--- src/rtl/arb_req_stage_8ch.sv ---
// Request-staging stage for the 8-requester hierarchical arbiter.
// Each channel has its own burst-descriptor FIFO, and every non-empty FIFO
// raises its req bit. A granted channel's burst is streamed as a locked beat
// sequence, and all requests stay masked until the last beat is accepted.
module arb_req_stage_8ch #(
  parameter int unsigned NCH   = 8,
  parameter int unsigned DEPTH = 4,
  parameter int unsigned LEN_W = 4
) (
  input  logic                 clk,
  input  logic                 rst_n,
  input  logic [NCH-1:0]       in_valid,
  output logic [NCH-1:0]       in_ready,
  input  logic [NCH*LEN_W-1:0] in_len,
  output logic [NCH-1:0]       req,
  input  logic [NCH-1:0]       grant,
  output logic                 out_valid,
  output logic [2:0]           out_ch,
  output logic                 out_last,
  input  logic                 out_ready,
  output logic                 busy,
  output logic                 err
);

  localparam int unsigned PW = $clog2(DEPTH);
  localparam int unsigned CW = $clog2(DEPTH + 1);

  typedef enum logic {IDLE, BURST} state_t;

  state_t           state_q, state_d;
  logic [2:0]       ch_q, ch_d;
  logic [LEN_W-1:0] cnt_q, cnt_d;
  logic             err_q, err_d;

  logic [LEN_W-1:0] mem_q [NCH][DEPTH];
  logic [LEN_W-1:0] mem_d [NCH][DEPTH];
  logic [PW-1:0]    rd_ptr_q [NCH];
  logic [PW-1:0]    rd_ptr_d [NCH];
  logic [PW-1:0]    wr_ptr_q [NCH];
  logic [PW-1:0]    wr_ptr_d [NCH];
  logic [CW-1:0]    count_q  [NCH];
  logic [CW-1:0]    count_d  [NCH];

  logic [NCH-1:0]   push, pop, nonempty;
  logic [2:0]       gnt_idx;
  logic             gnt_multi, gnt_hit;

  // Requests are visible only in IDLE, so the arbiter never re-grants mid-burst.
  always_comb begin
    nonempty = '0;
    for (int unsigned i = 0; i < NCH; i++) nonempty[i] = (count_q[i] != '0);
    req = (state_q == IDLE) ? nonempty : '0;
  end

  // Decode the grant vector: index of the set bit and whether more than one is set.
  always_comb begin
    gnt_idx   = '0;
    gnt_multi = ((grant & (grant - NCH'(1))) != '0);
    for (int unsigned i = 0; i < NCH; i++) begin
      if (grant[i]) gnt_idx = 3'(i);
    end
    gnt_hit = !gnt_multi && ((grant & req) != '0);
  end

  // Burst FSM: accept one valid grant in IDLE, then count beats down in BURST.
  always_comb begin
    state_d = state_q;
    ch_d    = ch_q;
    cnt_d   = cnt_q;
    err_d   = err_q;
    pop     = '0;
    case (state_q)
      IDLE: begin
        if (gnt_multi) begin
          err_d = 1'b1;
        end else if (gnt_hit) begin
          state_d      = BURST;
          ch_d         = gnt_idx;
          cnt_d        = mem_q[gnt_idx][rd_ptr_q[gnt_idx]];
          pop[gnt_idx] = 1'b1;
        end
      end
      BURST: begin
        if (out_ready) begin
          if (cnt_q == '0) state_d = IDLE;
          else             cnt_d   = cnt_q - LEN_W'(1);
        end
      end
      default: state_d = IDLE;
    endcase
  end

  // Per-channel descriptor FIFOs; readiness comes from the registered count,
  // so a full FIFO refuses a push even when it is popped in the same cycle.
  always_comb begin
    in_ready = '0;
    push     = '0;
    mem_d    = mem_q;
    rd_ptr_d = rd_ptr_q;
    wr_ptr_d = wr_ptr_q;
    count_d  = count_q;
    for (int unsigned i = 0; i < NCH; i++) begin
      in_ready[i] = (count_q[i] < CW'(DEPTH));
      push[i]     = in_valid[i] & in_ready[i];
      if (push[i]) begin
        mem_d[i][wr_ptr_q[i]] = in_len[i*LEN_W +: LEN_W];
        wr_ptr_d[i]           = wr_ptr_q[i] + PW'(1);
      end
      if (pop[i]) rd_ptr_d[i] = rd_ptr_q[i] + PW'(1);
      count_d[i] = count_q[i] + CW'(push[i]) - CW'(pop[i]);
    end
  end

  // State register with synchronous active-low reset.
  always_ff @(posedge clk) begin
    if (!rst_n) begin
      state_q <= IDLE;
      ch_q    <= '0;
      cnt_q   <= '0;
      err_q   <= 1'b0;
      for (int unsigned i = 0; i < NCH; i++) begin
        rd_ptr_q[i] <= '0;
        wr_ptr_q[i] <= '0;
        count_q[i]  <= '0;
        for (int unsigned j = 0; j < DEPTH; j++) mem_q[i][j] <= '0;
      end
    end else begin
      state_q  <= state_d;
      ch_q     <= ch_d;
      cnt_q    <= cnt_d;
      err_q    <= err_d;
      rd_ptr_q <= rd_ptr_d;
      wr_ptr_q <= wr_ptr_d;
      count_q  <= count_d;
      mem_q    <= mem_d;
    end
  end

  assign out_valid = (state_q == BURST);
  assign busy      = (state_q == BURST);
  assign out_ch    = (state_q == BURST) ? ch_q : '0;
  assign out_last  = (state_q == BURST) && (cnt_q == '0);
  assign err       = err_q;

endmodule

--- config.mk ---
export PLATFORM = ihp-sg13g2
export DESIGN_NAME = arb_req_stage_8ch
export DESIGN_NICKNAME = d
export VERILOG_FILES = /design/src/rtl/arb_req_stage_8ch.sv
export SDC_FILE = /design/constraint.sdc
export NUM_CORES = 1
export LEC_CHECK = 0
export BUFFER_PORTS_ARGS = -buffer_cell sg13g2_buf_4
export CORE_AREA = 20 20 217 220
export DETAILED_ROUTE_END_ITERATION = 10
export DIE_AREA = 0 0 237 240
export GPL_ROUTABILITY_DRIVEN = 0
export HOLD_SLACK_MARGIN = 0.06
export PLACE_DENSITY = 0.76
export SYNTH_ARGS = -nofsm -noshare
export SYNTH_HDL_FRONTEND = slang
export SYNTH_SLANG_ARGS = --single-unit
--- constraint.sdc ---
create_clock -name clk -period 2.1 [get_ports clk]
set_clock_uncertainty 0.2 [all_clocks]
set_input_delay 0.21 -clock clk [delete_from_list [all_inputs] [get_ports clk]]
set_output_delay 0.21 -clock clk [all_outputs]
set_load 0.02 [all_outputs]
Word-level counts from Yosys, hierarchy flattened
Cells that the tools add are included.
Widths: inputs -> output; s select.
Storage, ports and cells
  bits in registers: 193
  input bits: 51
  output and inout port bits: 23
  word-level logic and storage cells: 231
Cells by class
  add/sub/neg operators: 34
  $lt $le $gt $ge: 28
  equal/unequal tests: 4
  muxes and demuxes: 57
  bitwise gates (word level): 22
  reduce and logical (&&, ||, !) cells: 26
Operators with widths (count)
  $bwmux 16: 8
  $demux 4 s2: 8
  $mux 4: 14
  $bmux 16 s3: 1
  $add 2x1->2 const B: 16
  $mux 16: 2
  $mux 8: 4
  $ge 3x3->1 const B: 9
  $not 2->3: 9
  $add 3x1->3: 8
  $lt 3x1->1 const B: 8
  $lt 3x3->1 const B: 8
  $reduce_bool 3->1: 8
  $sub 3x1->3: 8
  $mux 3: 7
  $and 8x8->8: 2
  $reduce_bool 8->1: 2
  $logic_and 1x1->1: 11
  $and 1x1->1: 8
  $bmux 4 s2: 1
  $ne 2x2->1 const B: 4
  $pmux 4 s2: 1
  $sub 8x1->8 const B: 1
  $bmux 2 s3: 1
  15 further kinds: 22

Logic depth before layout (Yosys ltp)
Gate-level depths: netlist of run 1.
  depth in word-level cells: 18
  mapped depth: 13
  mapped depth without buffers: 8

Least setup slack after synthesis of run 1
Ideal clock, no wire load.
  kind: register to register
  from: reg state_q (netlist: busy)
  to: reg count_q[19] (netlist name)
  setup time: 0.117 ns
  arrival: 1.509 ns
  required time: 1.783 ns
  path slack: 0.274 ns
  stages on the path, launching flop included: 10
  buffers on the path: 2
  clock period less this slack: 1.826 ns
  cell sequence: dfrbpq_1 buf_2 a21oi_1 and2_1 o21ai_1 buf_4 nor4_2 mux2_1 xnor2_1 and2_1
Between the ends
  word-level cells in the longest chain between the ends: 8
RTL lines
  start: declaration: RTL line 30  | state_t state_q, state_d;
  start signal: assignment: RTL line 128  | state_q <= state_d;
  $mux 8: RTL line 52  | req = (state_q == IDLE) ? nonempty : '0;
  named net req[7]: RTL line 15  | output logic [NCH-1:0] req,
  $and 8x8->8: RTL line 62  | gnt_hit = !gnt_multi && ((grant & req) != '0);
  $reduce_bool 8->1: RTL line 62
  $logic_and 1x1->1: RTL line 62
  $mux 8: RTL line 76  | end else if (gnt_hit) begin
  $mux 8: RTL line 74  | if (gnt_multi) begin
  $mux 8: RTL line 72  | case (state_q)
  $sub 3x1->3: RTL line 110  | count_d[i] = count_q[i] + CW'(push[i]) - CW'(pop[i]);
  end signal: assignment: RTL line 134  | count_q <= count_d;
  end: declaration: RTL line 41  | logic [CW-1:0] count_q [NCH];
The timed path passes the listed nets, and every way through them passes these cells.
A chain may end at the register's enable or synchronous reset.

Worst setup path in the final report of run 1
  from: reg count_q[6] (netlist name)
  to: reg cnt_q[0]
Between the ends
  word-level cells in the longest chain between the ends: 7
RTL lines
  $reduce_bool 3->1: RTL line 51  | for (int unsigned i = 0; i < NCH; i++) nonempty[i] = (count_q[i] != '0);
  $mux 8: RTL line 52
  $and 8x8->8: RTL line 62
  $reduce_bool 8->1: RTL line 62
  $logic_and 1x1->1: RTL line 62
  $ne 2x2->1 (no source line)
  $reduce_and 4->1 (no source line)
  end signal: assignment: RTL line 130  | cnt_q <= cnt_d;
  end: declaration: RTL line 32  | logic [LEN_W-1:0] cnt_q, cnt_d;
No other way between the ends.

==> summary.txt, run 1 <==
Power and ir drop
  • Sequential fraction of design power: 55.4%
  • Combinational power share: 9.0%
  • Internal portion of total power: 7.86 mW
  • Peak supply drop: 15.0 mV
  • Overall power: 9.53 mW
  • Proportion of power drawn by the clock network: 35.5%
  • Power per cell area: 399 nW/um^2
  • Share of total power consumed by net switching: 17.6%
  • Total net switching power: 1.67 mW
  • Static Leakage: 1060 nW

Synth
  • Cell Area, Synth: 19200 sq um
  • Post-synthesis register bit count: 193
  • Dominant synthesized flop cell: sg13g2_dfrbpq_1
  • Yosys warning count: 1
  • Post-synth top area share: 49.3%
  • Post-Synthesis Cells: 1184
  • Commonest cells in the synthesized netlist: 193 x sg13g2_dfrbpq_1, 163 x sg13g2_nand2_1, 153 x sg13g2_a21oi_1
  • Cell with the most instances after synthesis: sg13g2_dfrbpq_1
  • Syn_area_per_cell: 16.2 sq um
  • Sequential area share after synthesis: 49.3%
  • Number of different library cells in the post-synthesis netlist: 37
  • Leading cell types by total area after synthesis: sg13g2_dfrbpq_1 49%, sg13g2_a21oi_1 7.2%, sg13g2_nand2_1 6.2%, sg13g2_nand2b_1 4.6%, sg13g2_nor2_1 3.3%
  • Cell accounting for the most synthesized area: sg13g2_dfrbpq_1

STA
  • Setup TNS: 0 ns
  • Worst setup margin: 0.179 ns
  • Slew @ Worst Pin: 0.604 ns
  • Number of max-fanout violations in the final report: 1
  • Slew HR: 75.9%
  • Final number of max-transition violations: 0
  • Achievable frequency: 520 MHz
  • Final min period: 1.92 ns
  • Setup repair after global routing missed its margin: false
  • Final-report hold violation count: 0
  • Final clock period utilization by the worst path: 91.5%
  • Final setup violating endpoints: 0

Placement
  • Instance area after placement: 21700 sq um
  • Worst slack, placed: 0.0247 ns
  • Half-perimeter wire length of the detailed placement result: 32000 um
  • Number of buffers added on ports: 73

Finish
  • Area growth syn-to-layout: 24.5%
  • Net count of the finished layout: 1611
  • Final instance area: 23900 sq um
  • Layout cell share with drive strength beyond 1: 9.43%
  • Antenna cells: 0

Setup path
  • Worst-path fanout max: 6
  • Crit-path slowest cell: sg13g2_dfrbpq_1
  • Crit Path Class: reg2reg
  • Longest individual stage delay on the worst path: 0.22 ns
  • Critical path capture point type: flip-flop
  • Kind of start point of the critical path: flip-flop
  • CP cell instances: nor3_1 > nand2b_1 > nand4_1 > o21ai_1 > buf_2 > buf_2 > nor2_2 > buf_1 > nand3b_1 > a21oi_1 > a21o_1
  • Data arrival at the endpoint of the critical path: 1.98 ns
  • CP required: 2.16 ns
  • Cell mode on critical path: sg13g2_buf_2

Clock tree
  • CTS Buffer Depth: 3
  • Num CTS Buffers: 49
  • Level count of the clock H-tree: 5
  • Clock Sinks: 193
  • TritonCTS clock tree: built
  • CTS root buffer: sg13g2_buf_8
  • CTS clock-pin slew for the worst setup and hold paths: 0.03 ns
  • Source-to-sink clock delay at the later pin of the worst-skew pair: 0.37 ns

GRT
  • First-pass GRT wire length: 63000 um
  • Overflow left after global routing: 0
  • Global routing usage summed across all routing layers: 9.41%
  • Number of global-route vias before repair: 9309
  • Maximum number of pins on one net before global-route repair: 17
  • Initial antenna violation count: 0

Floorplanning
  • Floorplan Core Area: 38700 sq um
  • Die span in x: 237 um
  • Boundary pin count: 74
  • Total Die Area: 56900 sq um
  • Initial standard-cell utilization of the core: 49.6%
  • Number of well taps: 0
  • Core Rows: 52
  • Vert. Die Dim: 240 um

Detailed routing
  • Wire length on Metal2: 20700 um
  • Routed wire length: 40300 um
  • Length of routed Metal3 wiring: 18100 um
  • DR pass1 iterations: 5
  • Total via count in the routed design: 9171
  • Antenna-violating nets left: 0
  • Total DRC errors in the routed layout: 0
  • Initial DRC count: 473
  • Via density per instance: 5.88
  • Avg WL per Cell: 25.9 um
  • WL Metal4: 1530 um

Worst hold path
  • Min-delay worst type: reg2reg

Job
  • Maximum capacitance violations: 0

Run status
  • Run status: complete, but fails checks
  • Violated checks: max-fanout violations
flip-flops by register name (all words and copies together) (netlist names):
name and count:
ch_q 3, err 1, cnt_q 4, count_q 24, wr_ptr_q 16, mem_q 128, busy 1, rd_ptr_q 16
per-stage QoR:
step	hold WS, ns	instances	utilization (%)
2_1_floorplan	0.0824	1376	-
3_3_place_gp	0.0749	1464	56.0
3_5_place_dp	0.0812	1464	56.0
4_1_cts	0.0922	1557	61.7
5_1_grt	0.105	1559	61.7
6_report	0.0940	1559	61.7
layout by cell type (no fill, tap or decap), types with 13 or more instances in the layout:
cell type             instances
sg13g2_o21ai_1               65
sg13g2_dlygate4sd3_1         43
sg13g2_mux4_1                13
sg13g2_a22oi_1               20
sg13g2_a21oi_1              153
sg13g2_tiehi                193
sg13g2_buf_1                 94
sg13g2_a221oi_1              17
sg13g2_buf_8                 37
sg13g2_inv_1                 45
sg13g2_nand3_1               16
sg13g2_dfrbpq_1             193
sg13g2_xnor2_1               43
sg13g2_nor2b_1               15
sg13g2_mux2_1                34
sg13g2_nand2b_1              98
sg13g2_buf_16                16
sg13g2_nor2_1                87
sg13g2_nor3_1                29
sg13g2_and2_1                30
sg13g2_buf_4                 73
sg13g2_nand2_1              163
path summary, 6_finish.rpt:
| path | endpoint | cells after the start | slack [ns] | startpoint |
|---|---|---|---|---|
| min reg2reg | err$_SDFFE_PN0P_ | 2 | 0.09 | err$_SDFFE_PN0P_ |
| max reg2reg | cnt_q[0]$_SDFFE_PN0P_ | 11 | 0.18 | count_q[6]$_SDFF_PN0_ |
| min | err$_SDFFE_PN0P_ | 2 | 0.09 | err$_SDFFE_PN0P_ |
| max | cnt_q[0]$_SDFFE_PN0P_ | 11 | 0.18 | count_q[6]$_SDFF_PN0_ |
worst max-delay path, delay by kind of cell (launching register included):
| family | cells | cell delay, ns |
|---|---|---|
| AND/OR/NAND/NOR | 5 | 0.67 |
| buffers and inverters | 3 | 0.39 |
| AO/OA/AOI/OAI | 3 | 0.32 |
| flip-flops | 1 | 0.22 |
per-layer routing:
| metal | up-vias | part of all wire [%] | track usage (%) |
|---|---|---|---|
| Metal4 | 0 | 3.8 | 0.0454 |
| Metal1 | 4708 | - | - |
| Metal3 | 237 | 45 | 15.2 |
| Metal2 | 4226 | 51 | 23.1 |
| Metal5 | - | 0 | 0 |
area by class of cell:
cell class / count / area [sq um]
clock buffer: 49 / 1500
clock inverter: 1 / 5.44
fill: 1992 / 14800
inverter: 45 / 247
multi-input combinational: 857 / 8670
sequential: 193 / 9450
tie: 193 / 1400
timing repair buffer: 221 / 2600
cells by family (layout without fill, tap and decap cells):
logic type | Yosys count | count (layout) | synth area share, %
AND/OR/NAND/NOR | 491 | 491 | 21.9
XOR/XNOR | 55 | 55 | 4.16
other | 1 | 193 | 0.0378
AO/OA/AOI/OAI | 264 | 264 | 13.3
buffers and inverters | 133 | 316 | 5.50
flip-flops | 193 | 193 | 49.3
multiplexers | 47 | 47 | 5.80
power by group through the flow:
| stage | registers, mW | logic (mW) | clock network [mW] |
|---|---|---|---|
| finish | 5.28 | 0.861 | 3.39 |
| global route | 5.30 | 0.940 | 3.57 |
| CTS | 5.28 | 0.845 | 3.42 |
| detailed placement | 5.33 | 0.788 | 0 |
| global placement | 5.32 | 0.770 | 0 |
| floorplan | 5.26 | 0.586 | 0 |
repair_timing:
| item | in CTS | in global routing |
|---|---|---|
| hold buffers | 43 | 0 |
| endpoints found under the setup margin | 0 | 15 |
| gates resized for setup | 0 | 0 |
| setup buffers | 0 | 2 |
| hold endpoints to repair | 152 | 0 |
Note: power is estimated with default switching activity, not from simulation.
==> inputs of run 2 (changes only) <==
--- a/config.mk
+++ b/config.mk
@@ -6,12 +6,14 @@
 export NUM_CORES = 1
 export LEC_CHECK = 0
 export BUFFER_PORTS_ARGS = -buffer_cell sg13g2_buf_4
-export CORE_AREA = 20 20 217 220
+export CELL_PAD_IN_SITES_DETAIL_PLACEMENT = 1
+export CELL_PAD_IN_SITES_GLOBAL_PLACEMENT = 1
+export CORE_AREA = 20 20 219 222
 export DETAILED_ROUTE_END_ITERATION = 10
-export DIE_AREA = 0 0 237 240
+export DIE_AREA = 0 0 239 242
 export GPL_ROUTABILITY_DRIVEN = 0
 export HOLD_SLACK_MARGIN = 0.06
-export PLACE_DENSITY = 0.76
+export PLACE_DENSITY = 0.89
 export SYNTH_ARGS = -nofsm -noshare
 export SYNTH_HDL_FRONTEND = slang
 export SYNTH_SLANG_ARGS = --single-unit
==> summary.txt, run 2 (same netlist as run 1, synthesis figures left out) <==
Clock tree
  • CTS root buffer: sg13g2_buf_8
  • Num CTS Buffers: 49 (unchanged)
  • Source-to-sink clock delay at the later pin of the worst-skew pair: 0.38 ns (about the same)
  • CTS Buffer Depth: 3 (unchanged)
  • Level count of the clock H-tree: 5 (unchanged)
  • Total setup buffers inserted after CTS: 0 (unchanged)
  • TritonCTS clock tree: built
  • Clock Sinks: 193 (unchanged)
  • CTS clock-pin slew for the worst setup and hold paths: 0.03 ns (about the same)

Setup path
  • Launch point of the worst path: count_q[14]$_SDFF_PN0_
  • Cell mode on critical path: sg13g2_buf_1
  • Kind of start point of the critical path: flip-flop
  • Data arrival at the endpoint of the critical path: 1.96 ns (-0.02 ns)
  • Critical path capture point type: flip-flop
  • Family of cells with the greatest summed delay on the critical path: simple AND/OR/NAND/NOR gates
  • Crit-path slowest cell: sg13g2_dfrbpq_1
  • Number of buffer and inverter stages on the critical path: 3 (unchanged)
  • Origin of the critical flop-to-flop path: count_q[14]$_SDFF_PN0_
  • Longest individual stage delay on the worst path: 0.21 ns (about the same)
  • Worst-path fanout max: 8 (+2)
  • CP cell instances: or3_1 > a22oi_1 > nand4_1 > o21ai_1 > buf_2 > buf_1 > nor3_2 > buf_1 > nand3b_1 > a221oi_1
  • CP required: 2.13 ns (-0.03 ns)
  • Crit Path Class: reg2reg

Power and ir drop
  • Peak supply drop: 8.92 mV (-41%)
  • Static Leakage: 919 nW (-13%)
  • Power per cell area: 402 nW/um^2 (+0.81%)

GRT
  • First-pass GRT wire length: 74500 um (+18%)
  • Overflow left after global routing: 0 (unchanged)
  • Maximum number of pins on one net before global-route repair: 17 (unchanged)
  • Number of global-route vias before repair: 10000 (+7.5%)
  • Initial antenna violation count: 0 (unchanged)
  • Global routing usage summed across all routing layers: 11.1% (+1.7 points)

Job
  • Maximum capacitance violations: 0 (unchanged)

Finish
  • Antenna cells: 0 (unchanged)
  • Area growth syn-to-layout: 24.8%
  • Biggest registers after layout: mem_q: 128 flops, count_q: 24 flops
  • Biggest register: mem_q
  • Highest-count cells in the layout ignoring fill and taps: 193 x sg13g2_dfrbpq_1, 193 x sg13g2_tiehi, 163 x sg13g2_nand2_1
  • Fillers: 2540 (+28%)
  • Layout cell share with drive strength beyond 1: 9.68% (+0.25 points)
  • Net count of the finished layout: 1612 (+0.062%)
  • Max reg flops: 128 (unchanged)

STA
  • Number of max-fanout violations in the final report: 1 (unchanged)
  • Final min period: 1.93 ns (+0.00673 ns)
  • Setup repair after global routing missed its margin: false
  • Setup TNS: 0 ns (unchanged)
  • Final clock period utilization by the worst path: 91.8% (+0.32 points)
  • Worst setup margin: 0.172 ns (-0.00673 ns)
  • Slew @ Worst Pin: 0.627 ns (+0.0237 ns)
  • Final-report hold violation count: 0 (unchanged)
  • Final number of max-transition violations: 0 (unchanged)
  • Achievable frequency: 519 MHz (-0.35%)
  • Final setup violating endpoints: 0 (unchanged)
  • Slew HR: 75.0% (-0.94 points)

Floorplanning
  • Total Die Area: 57800 sq um (+1.7%)
  • Core Rows: 52 (unchanged)
  • Die span in x: 239 um (+0.84%)
  • Initial standard-cell utilization of the core: 49.1% (-0.48 points)
  • Number of well taps: 0 (unchanged)
  • Vert. Die Dim: 242 um (+0.83%)
  • Floorplan Core Area: 39100 sq um (+0.98%)
  • Boundary pin count: 74 (unchanged)

Placement
  • Number of buffers added on ports: 73 (unchanged)
  • Worst slack, placed: 0.0856 ns (+0.0609 ns)
  • Half-perimeter wire length of the detailed placement result: 34400 um (+7.7%)

Detailed routing
  • Routed wire length: 48400 um (+20%)
  • Antenna-violating nets left: 0 (unchanged)
  • Initial DRC count: 564 (+19%)
  • DR pass1 iterations: 7 (+2)
  • Avg WL per Cell: 31.0 um (+20%)
  • Via density per instance: 6.16 (+4.7%)
  • Total DRC errors in the routed layout: 0 (unchanged)
  • Total via count in the routed design: 9612 (+4.8%)

Worst hold path
  • Hold path startpoint: err$_SDFFE_PN0P_
  • Min-delay worst type: reg2reg

Run status
  • Violated checks: max-fanout violations
  • Run status: complete, but fails checks
-- run 2: cell count changes in the layout (fill, tap and decap cells not counted), sizes merged --
cell,previous run,this run
buf,227,229
dlygate4sd3,43,42
-- run 2: timing repair --
action | in CTS | in global routing
endpoints found under the hold margin | 152 | 0
hold buffers | 42 | 0
resized for setup | 0 | 2
endpoints found under the setup margin | 0 | 6
-- run 2: final timing paths --
path | end | slack (ns) | cells past startpoint
max | count_q[2]$_SDFF_PN0_ | 0.17 | 10
min | err$_SDFFE_PN0P_ | 0.09 | 2
max reg2reg | count_q[2]$_SDFF_PN0_ | 0.17 | 10
min reg2reg | err$_SDFFE_PN0P_ | 0.09 | 2
-- run 2: power breakdown --
group	internal (mW)	total, mW	switching [mW]
clock	2.26	3.44	1.18
sequential	5.18	5.29	0.104
combinational	0.414	0.902	0.488
total	7.86	9.63	1.77
-- run 2: cell type report --
cell class	instances	area [sq um]	share of cell area (%)
repair buffers	222	2650	11.1
clock buffers	49	1500	6.29
tie cells	193	1400	5.85
flip-flops and latches	193	9450	39.5
multi-input cells	857	8670	36.2
clock inverters	1	5.44	0.0227
inverters	45	247	1.03
-- run 2: metal layers --
| metal | track usage [%] | up-vias | routed length [um] | share of wire, % |
|---|---|---|---|---|
| Metal1 | - | 4711 | - | - |
| Metal2 | 29.1 | 4565 | 26200 | 54 |
| Metal3 | 16.2 | 334 | 20000 | 41 |
| Metal4 | 0.613 | 2 | 2240 | 4.6 |
| Metal5 | 0 | - | 26 | 0.054 |
-- run 2: worst reg2reg max path, stage by stage (launching register included) --
cell and delay (ns):
sg13g2_dfrbpq_1 0.21, sg13g2_or3_1 0.21, sg13g2_a22oi_1 0.11, sg13g2_nand4_1 0.16, sg13g2_o21ai_1 0.12, sg13g2_buf_2 0.17
sg13g2_buf_1 0.12, sg13g2_nor3_2 0.05, sg13g2_buf_1 0.14, sg13g2_nand3b_1 0.14, sg13g2_a221oi_1 0.15
-- run 2: stage by stage --
step           instances  power (mW)  util [%]  area [sq um]  hold slack, ns
2_1_floorplan       1376        5.85         -         20600          0.0824
3_3_place_gp        1467        6.10      55.6         21700          0.0919
3_5_place_dp        1468        6.13      55.6         21700          0.0869
4_1_cts             1560        9.59      61.2         23900          0.0912
5_1_grt             1560        9.91      61.3         23900          0.0922
6_report            1560        9.63      61.3         23900          0.0912
